### src/rtl/alu_pkg.sv
// Shared definitions for the EX-stage ALU and its issue slot: control codes,
// opcode/funct7 constants, issue FSM states and the decode result bundle.
package alu_pkg;

   localparam logic [2:0] ALU_AND  = 3'b000;
   localparam logic [2:0] ALU_XOR  = 3'b001;
   localparam logic [2:0] ALU_SLL  = 3'b010;
   localparam logic [2:0] ALU_ADD  = 3'b011;
   localparam logic [2:0] ALU_SUB  = 3'b100;
   localparam logic [2:0] ALU_MUL  = 3'b101;
   localparam logic [2:0] ALU_ADDI = 3'b110;
   localparam logic [2:0] ALU_SRAI = 3'b111;

   localparam logic [6:0] OP_RTYPE  = 7'b0110011;
   localparam logic [6:0] OP_ITYPE  = 7'b0010011;
   localparam logic [6:0] OP_LOAD   = 7'b0000011;
   localparam logic [6:0] OP_STORE  = 7'b0100011;
   localparam logic [6:0] OP_BRANCH = 7'b1100011;

   localparam logic [6:0] F7_BASE   = 7'b0000000;
   localparam logic [6:0] F7_ALT    = 7'b0100000;
   localparam logic [6:0] F7_MULDIV = 7'b0000001;

   typedef enum logic [1:0] {
      ST_EMPTY    = 2'b00,
      ST_FULL     = 2'b01,
      ST_MUL_WAIT = 2'b10
   } issue_state_t;

   typedef struct packed {
      logic [2:0] ctrl;
      logic       use_imm;
      logic       illegal;
   } decode_t;

   function automatic logic is_mul(input logic [2:0] ctrl);
      return (ctrl == ALU_MUL);
   endfunction

endpackage

### src/rtl/alu_ctrl_decode.sv
// Combinational RV32 field decode into ALU control code, operand-2 select and
// an illegal flag. Unknown encodings fall back to ADD on rs2.
module alu_ctrl_decode
   import alu_pkg::*;
(
   input  logic [6:0] opcode,
   input  logic [2:0] funct3,
   input  logic [6:0] funct7,
   output decode_t    dec
);

   // Field decode; every path assigns all three result fields.
   always_comb begin
      dec.ctrl    = ALU_ADD;
      dec.use_imm = 1'b0;
      dec.illegal = 1'b0;
      case (opcode)
         OP_RTYPE: begin
            case ({funct7, funct3})
               {F7_BASE,   3'b111}: dec.ctrl = ALU_AND;
               {F7_BASE,   3'b100}: dec.ctrl = ALU_XOR;
               {F7_BASE,   3'b001}: dec.ctrl = ALU_SLL;
               {F7_BASE,   3'b000}: dec.ctrl = ALU_ADD;
               {F7_ALT,    3'b000}: dec.ctrl = ALU_SUB;
               {F7_MULDIV, 3'b000}: dec.ctrl = ALU_MUL;
               default:             dec.illegal = 1'b1;
            endcase
         end
         OP_ITYPE: begin
            if (funct3 == 3'b000) begin
               dec.ctrl    = ALU_ADDI;
               dec.use_imm = 1'b1;
            end else if (funct3 == 3'b101 && funct7 == F7_ALT) begin
               dec.ctrl    = ALU_SRAI;
               dec.use_imm = 1'b1;
            end else begin
               dec.illegal = 1'b1;
            end
         end
         OP_LOAD, OP_STORE: begin
            dec.ctrl    = ALU_ADD;
            dec.use_imm = 1'b1;
         end
         OP_BRANCH: begin
            dec.ctrl = ALU_SUB;
         end
         default: begin
            dec.illegal = 1'b1;
         end
      endcase
   end

endmodule

### src/rtl/alu_issue.sv
// One-entry ID/EX issue slot in front of the ALU. Holds decoded control and
// operands, stretches MUL for MUL_LAT cycles, valid/ready on both sides.
module alu_issue
   import alu_pkg::*;
#(
   parameter int unsigned MUL_LAT = 2
) (
   input  logic        clk_i,
   input  logic        rst_i,
   input  logic        valid_i,
   output logic        ready_o,
   input  logic [31:0] instr_i,
   input  logic [31:0] rs1_data_i,
   input  logic [31:0] rs2_data_i,
   input  logic [31:0] imm_i,
   input  logic        flush_i,
   input  logic        ready_i,
   output logic        valid_o,
   output logic        done_o,
   output logic [2:0]  ALUCtrl_o,
   output logic [31:0] data1_o,
   output logic [31:0] data2_o,
   output logic        illegal_o
);

   localparam logic [3:0] MUL_LOAD = 4'(MUL_LAT - 1);
   localparam logic       MUL_MULTI = (MUL_LAT > 1);

   issue_state_t state_r, state_nxt_s;
   logic [3:0]   cnt_r, cnt_nxt_s;
   decode_t      dec_s;
   logic         accept_s;
   logic         valid_r, done_r;
   logic [2:0]   ctrl_r;
   logic [31:0]  data1_r, data2_r;
   logic         illegal_r;
   logic         unused_instr_s;

   assign unused_instr_s = ^{instr_i[24:15], instr_i[11:7]};

   alu_ctrl_decode u_decode (
      .opcode (instr_i[6:0]),
      .funct3 (instr_i[14:12]),
      .funct7 (instr_i[31:25]),
      .dec    (dec_s)
   );

   // Upstream handshake; flush kills any instruction offered in the same cycle.
   always_comb begin
      ready_o  = (state_r == ST_EMPTY) || ((state_r == ST_FULL) && ready_i);
      accept_s = valid_i && ready_o && !flush_i;
   end

   // Next-state and MUL counter logic.
   always_comb begin
      state_nxt_s = state_r;
      cnt_nxt_s   = cnt_r;
      if (flush_i) begin
         state_nxt_s = ST_EMPTY;
         cnt_nxt_s   = 4'd0;
      end else if (accept_s) begin
         if (is_mul(dec_s.ctrl) && MUL_MULTI) begin
            state_nxt_s = ST_MUL_WAIT;
            cnt_nxt_s   = MUL_LOAD;
         end else begin
            state_nxt_s = ST_FULL;
            cnt_nxt_s   = 4'd0;
         end
      end else begin
         case (state_r)
            ST_EMPTY: begin
               state_nxt_s = ST_EMPTY;
            end
            ST_FULL: begin
               if (ready_i) begin
                  state_nxt_s = ST_EMPTY;
               end else begin
                  state_nxt_s = ST_FULL;
               end
            end
            ST_MUL_WAIT: begin
               if (cnt_r <= 4'd1) begin
                  state_nxt_s = ST_FULL;
                  cnt_nxt_s   = 4'd0;
               end else begin
                  cnt_nxt_s   = cnt_r - 4'd1;
               end
            end
            default: begin
               state_nxt_s = ST_EMPTY;
               cnt_nxt_s   = 4'd0;
            end
         endcase
      end
   end

   // State, counter and registered status outputs.
   always_ff @(posedge clk_i or posedge rst_i) begin
      if (rst_i) begin
         state_r <= ST_EMPTY;
         cnt_r   <= 4'd0;
         valid_r <= 1'b0;
         done_r  <= 1'b0;
      end else begin
         state_r <= state_nxt_s;
         cnt_r   <= cnt_nxt_s;
         valid_r <= (state_nxt_s != ST_EMPTY);
         done_r  <= (state_nxt_s == ST_FULL);
      end
   end

   // Slot fields load only on accept and otherwise hold.
   always_ff @(posedge clk_i or posedge rst_i) begin
      if (rst_i) begin
         ctrl_r    <= ALU_AND;
         data1_r   <= 32'd0;
         data2_r   <= 32'd0;
         illegal_r <= 1'b0;
      end else if (accept_s) begin
         ctrl_r    <= dec_s.ctrl;
         data1_r   <= rs1_data_i;
         data2_r   <= dec_s.use_imm ? imm_i : rs2_data_i;
         illegal_r <= dec_s.illegal;
      end else begin
         ctrl_r    <= ctrl_r;
         data1_r   <= data1_r;
         data2_r   <= data2_r;
         illegal_r <= illegal_r;
      end
   end

   assign valid_o   = valid_r;
   assign done_o    = done_r;
   assign ALUCtrl_o = ctrl_r;
   assign data1_o   = data1_r;
   assign data2_o   = data2_r;
   assign illegal_o = illegal_r;

endmodule

### config.mk
export PLATFORM = asap7
export DESIGN_NAME = alu_issue
export DESIGN_NICKNAME = d
export VERILOG_FILES = /design/src/rtl/alu_pkg.sv /design/src/rtl/alu_ctrl_decode.sv /design/src/rtl/alu_issue.sv
export SDC_FILE = /design/constraint.sdc
export NUM_CORES = 1
export LEC_CHECK = 0
export ABC_AREA = 1
export BUFFER_PORTS_ARGS = -buffer_cell BUFx4_ASAP7_75t_R
export CELL_PAD_IN_SITES_DETAIL_PLACEMENT = 1
export CELL_PAD_IN_SITES_GLOBAL_PLACEMENT = 1
export CORE_UTILIZATION = 34
export CORNER = BC
export CTS_CLUSTER_SIZE = 24
export DETAILED_ROUTE_END_ITERATION = 6
export PLACE_DENSITY_LB_ADDON = 0.3
export SETUP_SLACK_MARGIN = 10.0
export SYNTH_ARGS = -nofsm -noshare
export SYNTH_HDL_FRONTEND = slang
export SYNTH_HIERARCHICAL = 1
export SYNTH_MINIMUM_KEEP_SIZE = 0
export SYNTH_SLANG_ARGS = --single-unit
### constraint.sdc
# times in ps, capacitances in fF
create_clock -name clk_i -period 350 [get_ports clk_i]
set_clock_uncertainty 20 [all_clocks]
set_input_delay 70 -clock clk_i [delete_from_list [all_inputs] [get_ports clk_i]]
set_output_delay 70 -clock clk_i [all_outputs]
set_load 2 [all_outputs]
==> metrics.md, run 1 <==
| Metric | Value |
|---|---|
| Relative slew slack | `0.682` |
| Clk network pwr share | `0.262` |
| Worst Setup SP | `instr_i[31]` |
| PwrDens | `a little under 10000 mW/mm2` |
| Mapped cell area | `~65 um2` |
| Netlist cell types | `29` |
| Clock Path Buffers | `2` |
| Largest area contributor in the netlist | `DFFASRHQNx1` |
| Wire length per cell | `between 1.5 and 2 um` |
| Clock root buffer | `BUFx4` |
| Synth cell count leaders | `INVx1 (122), NOR2x1 (87), DFFASRHQNx1 (75)` |
| Iteration-0 DRC count of the detailed router | `between 100 and 150` |
| Top-level port count | `roughly 200` |
| Routed Antenna Nets | `0` |
| Fmax | `roughly 3900 MHz` |
| Via count | `about 4900` |
| Sw Share | `0.310` |
| Mean Syn Cell Area | `0.126 um2` |
| Most frequent cell after synthesis | `INVx1` |
| Antenna cells | `0` |
| Setup_tns | `0 ps` |
| Overall routed net length | `1.51 mm` |
| Layout Nets | `908` |
| Placed cell areas | `~89 um2` |
| Worst R2R Start | `state_r[1]` |
| Worst-Skew Late Latency | `47 ps` |
| Synth warnings | `33` |
| Routability cong. | `approximately 0.55` |
| Number of global-route vias before repair | `5205` |
| Internal | `613 uW` |
| Critical path launch point type | `input port` |
| Hold buffers post-CTS | `0` |
| Die H | `between 15 and 20 um` |
| Clk slew on worst S/H paths | `approximately 18 ps` |
| Worst EP required | `approximately 360 ps` |
| Largest net degree at the start of global routing | `57` |
| Global-route wire length before repair | `approximately 2.5 mm` |
| Hold slack | `about 9.9 ps` |
| Final setup violation count | `0` |
| Outcome | `finished clean` |
| DRC viols | `0` |
| Final hold viol count | `0` |
| Slew Viols, Final | `0` |
| Worst EP arrival | `between 200 and 300 ps` |
| Sw Pwr | `between 200 and 300 uW` |
| CTS tree | `done` |
| Die width | `~16 um` |
| Comb pwr share | `0.352` |
| Asr flop ratio synth | `1.00` |
| Clock tree sinks | `75` |
| RSZ-0062 raised after global routing | `no` |
| Period minus WS final | `about 260 ps` |
| CTS buffer count | `9` |
| Post-route design area | `~90 um2` |
| Fin crit share | `0.741` |
| Post-synth top area share | `0.440` |
| Vias per cell | `5.61` |
| Routed wl M4 | `about 120 um` |
| Gr usage total | `0.0771` |
| Hold Crit Class | `input port to async pin` |
| Fin cells | `slightly below 900` |
| Row count | `50` |
| CTS H-tree lvls | `3` |
| Ratio of cells with drive above 1 in the final layout | `0.350` |
| Inst Count DP | `864` |
| Max VDD drop | `approximately 2.4 mV` |
| WL M3 | `738 um` |
| Place WS | `between 40 and 50 ps` |
| #FFs+latches synth | `75` |
| DRT Pass-1 Iters | `3` |
| Worst Setup End Kind | `flip-flop` |
| FF-to-FF path depth | `5` |
| Top post-synthesis cells by area | `DFFASRHQNx1 (44%), NOR2x1 (12%), AO21x1 (9.3%), INVx1 (8.3%), NAND2x1 (6.8%)` |
| Post-DP HPWL | `approximately 1.3 mm` |
| PortBufs | `approximately 190` |
| Post-synthesis sequential area ratio | `0.440` |
| Postcts setup bufs | `0` |
| Grt ovf | `0` |
| Cells after Synth | `between 500 and 600` |
| DIE AREA | `~250 um2` |
| Wire length on M2 | `525 um` |
| Top FF cell, synth | `DFFASRHQNx1` |
| Initial Util | `0.349` |
| Worst-margin pin slew | `approximately 100 ps` |
| Resized Gates After CTS | `0` |
| Worst setup margin | `90.6 ps` |
| Area grow syn2layout | `41.0%` |
| Seq pwr share | `0.386` |
| Core area | `around 190 um2` |
| Max_cap viols | `0` |
| Critical path class | `input port to flip-flop` |
| Leak | `about 47 nW` |
| Final Util | `0.492` |
| Final Power | `roughly 890 uW` |
| Crit path max fanout | `38` |
## area by class of cell
cell class,count,area [um2]
clock buffers,13,1.62
clock inverters,3,0.233
fillers,1327,94.1
inverters,126,5.61
multi-input cells,291,28.5
flip-flops and latches,75,28.4
well taps,100,2.92
tie cells,75,3.28
repair buffers,197,20.5
## metal layers
metal,vias to the layer above,track usage,share of wire
M6,0,0,0
M7,-,0,0
M1,1982,-,-
M5,0,0.0438,0.086
M3,276,0.160,0.49
M2,2562,0.149,0.35
M4,119,0.0253,0.080
## path summary, 6_finish.rpt
check / end / slack, ps
max in group asynchronous: data1_o[14] / 240
min in group clk_i: cnt_r[3] / 18
hold / removal: data1_o[29] / 10
hold reg to reg: cnt_r[3] / 18
setup reg to reg: data1_o[27] / 104
setup / recovery: data2_o[26] / 91
## worst max-delay path, stage by stage
cell and delay (ps):
BUFx4 18, INVx1 11, NAND2x1 13, OR3x1 23, OAI21x1 12, AO22x2 22
BUFx6f 21, NOR2x1 16, AO21x1 19, NAND2x1 10, OA21x2 18
## registers in the layout, indices dropped and copies added (netlist names)
name / count
ALUCtrl_o: 3
cnt_r: 4
data1_o: 32
data2_o: 32
illegal_o: 1
state_r: 2
valid_o: 1
## power by group through the flow
stage,combinational (mW),sequential [mW],clock (mW)
floorplan,0.168,0.349,0
global placement,0.312,0.350,0
detailed placement,0.315,0.350,0
CTS,0.317,0.344,0.237
global route,0.328,0.345,0.248
finish,0.313,0.343,0.233
## kinds of logic (layout without fill, tap and decap cells)
| logic type | count (synthesis) | in the layout | synth area share |
|---|---|---|---|
| other | 1 | 75 | 0.000677 |
| AOI/OAI and AO/OA | 118 | 118 | 0.176 |
| buffers and inverters | 147 | 339 | 0.118 |
| DFF | 75 | 75 | 0.440 |
| and+or+nand+nor | 170 | 170 | 0.258 |
| xor gates and xnor gates | 3 | 3 | 0.00745 |
## layout by cell type (no fill, tap or decap), drive strengths merged, types with 2 or more instances in the layout
cell	synthesis	layout
NAND3	3	3
AO21	69	69
INV	126	129
OAI22	2	2
AND3	2	2
AOI21	6	6
OA21	32	32
OAI21	8	8
DFFASRHQN	75	75
BUF	21	210
NOR2	95	95
NAND2	55	55
OR3	2	2
TIEHI	1	75
AND2	3	3
NOR3	7	7
OR4	2	2
XOR2	2	2
Power figures use the tool's default switching activity.
==> inputs of run 2 (changes only) <==
==> constraint.sdc (replaced) <==
# times in ps, capacitances in fF
create_clock -name clk_i -period 230 [get_ports clk_i]
set_clock_uncertainty 20 [all_clocks]
set_input_delay 46 -clock clk_i [delete_from_list [all_inputs] [get_ports clk_i]]
set_output_delay 46 -clock clk_i [all_outputs]
set_load 2 [all_outputs]
==> metrics.md, run 2 (synthesis results as in run 1) <==
| Metric | Value |
|---|---|
| Outcome | `finished clean` |
| Hold slack | `2.96 ps (-6.91 ps)` |
| Post-route design area | `100 um2 (+10%)` |
| Leak | `56.5 nW (+19%)` |
| Fin crit share | `0.940` |
| Max VDD drop | `3.62 mV (+50%)` |
| CTS buffer count | `9 (unchanged)` |
| DIE AREA | `249 um2 (unchanged)` |
| CTS H-tree lvls | `3 (unchanged)` |
| Period minus WS final | `around 220 ps` |
| Placed cell areas | `95.3 um2 (+6.8%)` |
| Initial Util | `0.349 (unchanged)` |
| Vias per cell | `5.45 (-2.8%)` |
| CTS tree | `done` |
| Die width | `15.8 um (unchanged)` |
| Final hold viol count | `0 (unchanged)` |
| Clock root buffer | `BUFx4` |
| Wire length per cell | `1.74 um (+1.2%)` |
| Worst Hold Launch | `flush_i` |
| Cell depth of the worst hold path | `4` |
| Fmax | `about 4600 MHz` |
| PwrDens | `13600 mW/mm2 (+39%)` |
| Slew Viols, Final | `0 (unchanged)` |
| Worst EP required | `243 ps (-119 ps)` |
| Post-DP HPWL | `1.36 mm (+8.3%)` |
| DRC viols | `0 (unchanged)` |
| Gr usage total | `0.0853 (+0.00815)` |
| Clk slew on worst S/H paths | `19 ps (about the same)` |
| Iteration-0 DRC count of the detailed router | `63 (-57%)` |
| Core area | `185 um2 (unchanged)` |
| Die H | `15.8 um (unchanged)` |
| Critical path launch point type | `input port` |
| PortBufs | `188 (unchanged)` |
| Overall routed net length | `1.69 mm (+11%)` |
| Worst-margin pin slew | `70.9 ps (-31.0 ps)` |
| Final Power | `1.36 mW (+53%)` |
| Hold EP | `valid_o` |
| Row count | `50 (unchanged)` |
| Worst R2R Start | `state_r[1]` |
| Largest net degree at the start of global routing | `47 (-18%)` |
| Place WS | `-33.5 ps (-81.8 ps)` |
| Most frequent cells in the layout | `BUFx4 (197), INVx1 (116), DFFASRHQNx1 (75), TIEHIx1 (75), AO21x1 (69)` |
| Reg2Reg Setup Slack | `21 ps (-83 ps)` |
| Critical path class | `input port to flip-flop` |
| Top-level port count | `204 (unchanged)` |
| Clock Path Buffers | `2 (unchanged)` |
| Footprint of the multi-input gates | `29.8 um2 (+4.5%)` |
| Hold Crit Class | `input port to flip-flop` |
| DRT Pass-1 Iters | `3 (unchanged)` |
| Grt ovf | `0 (unchanged)` |
| Area grow syn2layout | `55.2%` |
| Worst EP arrival | `229 ps (-43 ps)` |
| FF-to-FF path depth | `6 (+1)` |
| Crit path max fanout | `19 (-50%)` |
| Max_cap viols | `0 (unchanged)` |
| Via count | `5279 (+6.9%)` |
| Final setup violation count | `0 (unchanged)` |
| Worst Setup End Kind | `flip-flop` |
| Register area | `28.4 um2 (unchanged)` |
| Antenna cells | `0 (unchanged)` |
| RSZ-0062 raised after global routing | `no` |
| Layout Nets | `996 (+9.7%)` |
| Ratio of cells with drive above 1 in the final layout | `0.447 (+0.0970)` |
| Routed Antenna Nets | `0 (unchanged)` |
| Clock tree sinks | `75 (unchanged)` |
| Relative slew slack | `0.779 (+0.0970)` |
| FF-to-FF End | `data2_o[31]` |
| Routability cong. | `0.567 (+3.8%)` |
| Worst setup margin | `13.8 ps (-76.8 ps)` |
| Global-route wire length before repair | `2.72 mm (+11%)` |
| Worst-Skew Late Latency | `48 ps (about the same)` |
| Number of global-route vias before repair | `5738 (+10%)` |
| Most common cell after layout, fill and taps aside | `BUFx4` |
| Filler cells | `1394 (+5.0%)` |
==> run 2: worst max path at each step <==
stage                startpoint          end  slack [ps]  depth (start not counted)
floorplan           instr_i[28]  data2_o[21]           1                         10
detailed placement  instr_i[31]      valid_o         -33                         14
global placement    instr_i[31]  data2_o[19]         -31                         11
CTS                  state_r[0]      ready_o          15                          3
global route        instr_i[12]      valid_o          11                         14
finish               instr_i[1]   data2_o[0]          14                         10
==> run 2: timing repair <==
action	in CTS	in global routing
pin swaps	0	12
gates cloned	0	0
setup endpoints to repair	1	2
resized for setup	1	4
hold endpoints to repair	48	0
hold buffers	33	0
setup buffers	2	4
==> run 2: power by group <==
part	internal, mW	switching (mW)	total [mW]
clock network	0.132	0.186	0.318
logic	0.299	0.224	0.523
registers	0.486	0.0364	0.522
==> run 2: cell type report <==
class / instances / area share
Clock buffer: 11 / 0.0116
Tie cell: 75 / 0.0327
Timing Repair Buffer: 285 / 0.282
Tap cell: 100 / 0.0291
Sequential cell: 75 / 0.284
Inverter: 126 / 0.0575
Multi-Input combinational cell: 291 / 0.297
Clock inverter: 5 / 0.00640
==> run 2: per-layer routing <==
| layer | GRT usage | part of all wire | vias up | wire [um] |
|---|---|---|---|---|
| M5 | 0.0354 | 0.065 | 0 | 109 |
| M7 | 0 | 0 | - | 0 |
| M1 | - | - | 2158 | - |
| M3 | 0.186 | 0.51 | 266 | 862 |
| M6 | 0 | 0 | 0 | 0 |
| M4 | 0.0207 | 0.067 | 113 | 113 |
| M2 | 0.173 | 0.36 | 2742 | 599 |
==> run 2: worst max-delay path: stages <==
cell and delay [ps]:
BUFx4 16, AND2x2 17, NAND2x2 12, NOR2x1 13, AO22x2 28, BUFx6f 24
BUFx3 22, AO21x1 18, NAND2x1 8, OA21x2 18
==> run 2: through the flow <==
| stage | TNS (ps) | cells | utilization |
|---|---|---|---|
| global route | 0 | 968 | 0.541 |
| global placement | -975 | 913 | 0.514 |
| finish | 0 | 968 | 0.541 |
| floorplan | 0 | 588 | - |
| CTS | 0 | 964 | 0.539 |
| detailed placement | -1033 | 913 | 0.514 |
==> inputs of run 3 (changes only) <==
--- a/config.mk
+++ b/config.mk
@@ -15,8 +15,7 @@
 export DETAILED_ROUTE_END_ITERATION = 6
 export PLACE_DENSITY_LB_ADDON = 0.3
 export SETUP_SLACK_MARGIN = 10.0
+export SKIP_LAST_GASP = 1
 export SYNTH_ARGS = -nofsm -noshare
 export SYNTH_HDL_FRONTEND = slang
-export SYNTH_HIERARCHICAL = 1
-export SYNTH_MINIMUM_KEEP_SIZE = 0
 export SYNTH_SLANG_ARGS = --single-unit
==> metrics.md, run 3 <==
| Metric | Value |
|---|---|
| Crit path max fanout | `20 (+1)` |
| M3 Use GR | `0.201 (+0.0153)` |
| Post-synth top area share | `0.447 (+0.00687)` |
| Max_cap viols | `0 (unchanged)` |
| Clock Path Buffers | `2 (unchanged)` |
| Worst Setup End Kind | `flip-flop` |
| Final setup violation count | `0 (unchanged)` |
| Post-route design area | `99.2 um2 (-0.99%)` |
| Clk slew on worst S/H paths | `21 ps (+2 ps)` |
| Placed cell areas | `92.1 um2 (-3.4%)` |
| PwrDens | `14000 mW/mm2 (+2.9%)` |
| Critical path class | `flip-flop to flip-flop` |
| Relative slew slack | `0.771 (-0.00718)` |
| Routed Antenna Nets | `0 (unchanged)` |
| Hold Crit Class | `input port to flip-flop` |
| Initial Util | `0.346 (-0.00263)` |
| Fin cells | `923 (-4.6%)` |
| Iteration-0 DRC count of the detailed router | `71 (+13%)` |
| Sw Share | `0.319 (-0.00820)` |
| Final hold viol count | `0 (unchanged)` |
| Wire length per cell | `1.94 um (+11%)` |
| Critical path launch point type | `flip-flop` |
| Period minus WS final | `212 ps (-3.87 ps)` |
| #FFs+latches synth | `75 (unchanged)` |
| CTS tree | `done` |
| Outcome | `finished clean` |
| Layout Nets | `951 (-4.5%)` |
| Top FF cell, synth | `DFFASRHQNx1` |
| Die H | `15.7 um (-0.67%)` |
| M4 usage | `0.0221 (+0.00146)` |
| Netlist cell types | `28 (-3.4%)` |
| Grt peak-use layer | `M3` |
| Mean Syn Cell Area | `0.142 um2 (+13%)` |
| PortBufs | `188 (unchanged)` |
| Clock root buffer | `BUFx4` |
| Max VDD drop | `4.47 mV (+24%)` |
| Synth warnings | `1 (-97%)` |
| Clk network pwr share | `0.273 (+0.040)` |
| Post-synthesis sequential area ratio | `0.447 (+0.00687)` |
| Most frequent cell after synthesis | `INVx1` |
| Routability cong. | `0.551 (-2.8%)` |
| Final Power | `1.39 mW (+1.9%)` |
| Top cell family by delay on the critical path | `buffers and inverters` |
| Worst EP required | `243 ps (about the same)` |
| Setup_tns | `0 ps (unchanged)` |
| Clock tree sinks | `75 (unchanged)` |
| Top-level port count | `204 (unchanged)` |
| Fin crit share | `0.923 (-0.0168)` |
| Number of global-route vias before repair | `5709 (-0.51%)` |
| Slowest CP cell | `DFFASRHQNx1` |
| Via count | `5454 (+3.3%)` |
| Worst EP arrival | `225 ps (-4 ps)` |
| Worst setup margin | `17.7 ps (+3.87 ps)` |
| Buf/Inv on CP | `3 (unchanged)` |
| Final Util | `0.540 (-0.00110)` |
| Die width | `15.7 um (-0.67%)` |
| Leak | `55.9 nW (-1.1%)` |
| Ratio of cells with drive above 1 in the final layout | `0.467 (+0.0196)` |
| Slowest stage delay, CP | `50 ps (+22 ps)` |
| Largest net degree at the start of global routing | `33 (-30%)` |
| Row count | `50 (unchanged)` |
| CTS buffer count | `9 (unchanged)` |
| Internal | `946 uW (+3.1%)` |
| Most frequent cells in the layout | `BUFx4 (197), INVx1 (91), DFFASRHQNx1 (75), TIEHIx1 (75), BUFx2 (69)` |
| Inst Count DP | `837 (-8.3%)` |
| CTS H-tree lvls | `3 (unchanged)` |
| Most common cell after layout, fill and taps aside | `BUFx4` |
| Place WS | `-9.69 ps (+23.8 ps)` |
| Worst-Skew Late Latency | `47 ps (about the same)` |
| Seq pwr share | `0.372 (-0.011)` |
| Critical-path cell list | `NOR2x1 -> INVx1 -> AND2x4 -> INVx3 -> BUFx6f -> AOI21x1 -> AOI22x1` |
| Fmax | `4710 MHz (+1.8%)` |
| Filler cells | `1324 (-5.0%)` |
| Antenna cells | `0 (unchanged)` |
| Comb pwr share | `0.355 (-0.029)` |
| Post-DP HPWL | `1.40 mm (+3.2%)` |
| Vias per cell | `5.91 (+8.4%)` |
| Slew Viols, Final | `0 (unchanged)` |
| Sw Pwr | `443 uW (-0.66%)` |
| Synth cell count leaders | `INVx1 (95), DFFASRHQNx1 (75), AND3x1 (39)` |
| M2 usage | `0.171 (-0.00196)` |
| Grt ovf | `0 (unchanged)` |
| Core area | `184 um2 (-0.79%)` |
| RSZ-0062 raised after global routing | `yes` |
| Worst-margin pin slew | `73.2 ps (+2.30 ps)` |
| Global-route wire length before repair | `2.86 mm (+5.1%)` |
| Cells after Synth | `447 (-13%)` |
| Top post-synthesis cells by area | `DFFASRHQNx1 (45%), NAND2x2 (7.8%), AOI22x1 (7.6%), AOI21x1 (7.0%), INVx1 (6.5%)` |
| Largest area contributor in the netlist | `DFFASRHQNx1` |
| Hold slack | `2.26 ps (-0.697 ps)` |
| DIE AREA | `246 um2 (-1.3%)` |
| DRC viols | `0 (unchanged)` |
| Gr usage total | `0.0911 (+0.00575)` |
| Asr flop ratio synth | `1.00 (unchanged)` |
| Mapped cell area | `63.6 um2 (-1.5%)` |
| Overall routed net length | `1.79 mm (+6.0%)` |
| Area grow syn2layout | `56.0%` |
| DRT Pass-1 Iters | `3 (unchanged)` |
run 3: final cells by class:
cell class | instances | area, um2 | share of cell area
timing repair buffer | 309 | 29.6 | 0.299
sequential | 75 | 28.4 | 0.287
multi-input combinational | 248 | 28.4 | 0.286
inverter | 100 | 4.56 | 0.0460
tie | 75 | 3.28 | 0.0331
tap | 100 | 2.92 | 0.0294
clock buffer | 12 | 1.62 | 0.0163
clock inverter | 4 | 0.350 | 0.00353
run 3: routing by layer:
metal / wire, um / vias up
M7: 0 / -
M6: 0 / 0
M5: 147 / 0
M4: 115 / 139
M3: 938 / 287
M2: 586 / 2930
M1: - / 2098
run 3: final timing paths:
path	to	start	slack, ps	cells after the start
max	data2_o[7]	state_r[0]	18	7
min	data1_o[22]	rs1_data_i[22]	2	3
max reg2reg	data2_o[7]	state_r[0]	18	7
min reg2reg	cnt_r[3]	cnt_r[3]	17	1
max in group asynchronous	data1_o[21]	rst_i	128	4
min in group asynchronous	data2_o[27]	rst_i	6	3
run 3: power groups by stage:
stage / combinational, mW / clock [mW] / sequential, mW
after floorplan: 0.228 / 0 / 0.526
after global placement: 0.462 / 0 / 0.527
after detailed placement: 0.466 / 0 / 0.528
after CTS: 0.493 / 0.385 / 0.517
after global routing: 0.516 / 0.399 / 0.519
final: 0.493 / 0.379 / 0.516
run 3: timing repair:
item,4_1_cts,5_1_grt
hold endpoints to repair,47,4
gates resized for setup,0,2
hold buffers,65,4
setup buffers,0,1
endpoints found under the setup margin,0,31
run 3: kinds of logic (layout without fill, tap and decap cells):
group | count (synthesis) | in the layout | share of synthesized area
compound gates | 122 | 122 | 0.221
xor+xnor | 1 | 1 | 0.00252
buf+inv | 123 | 425 | 0.107
flops | 75 | 75 | 0.447
other cells | 1 | 75 | 0.000688
simple gates | 125 | 125 | 0.221
run 3: tightest hold or removal path: stages:
cell,delay [ps]
BUFx4,15
AND3x1,11
AO21x1,12
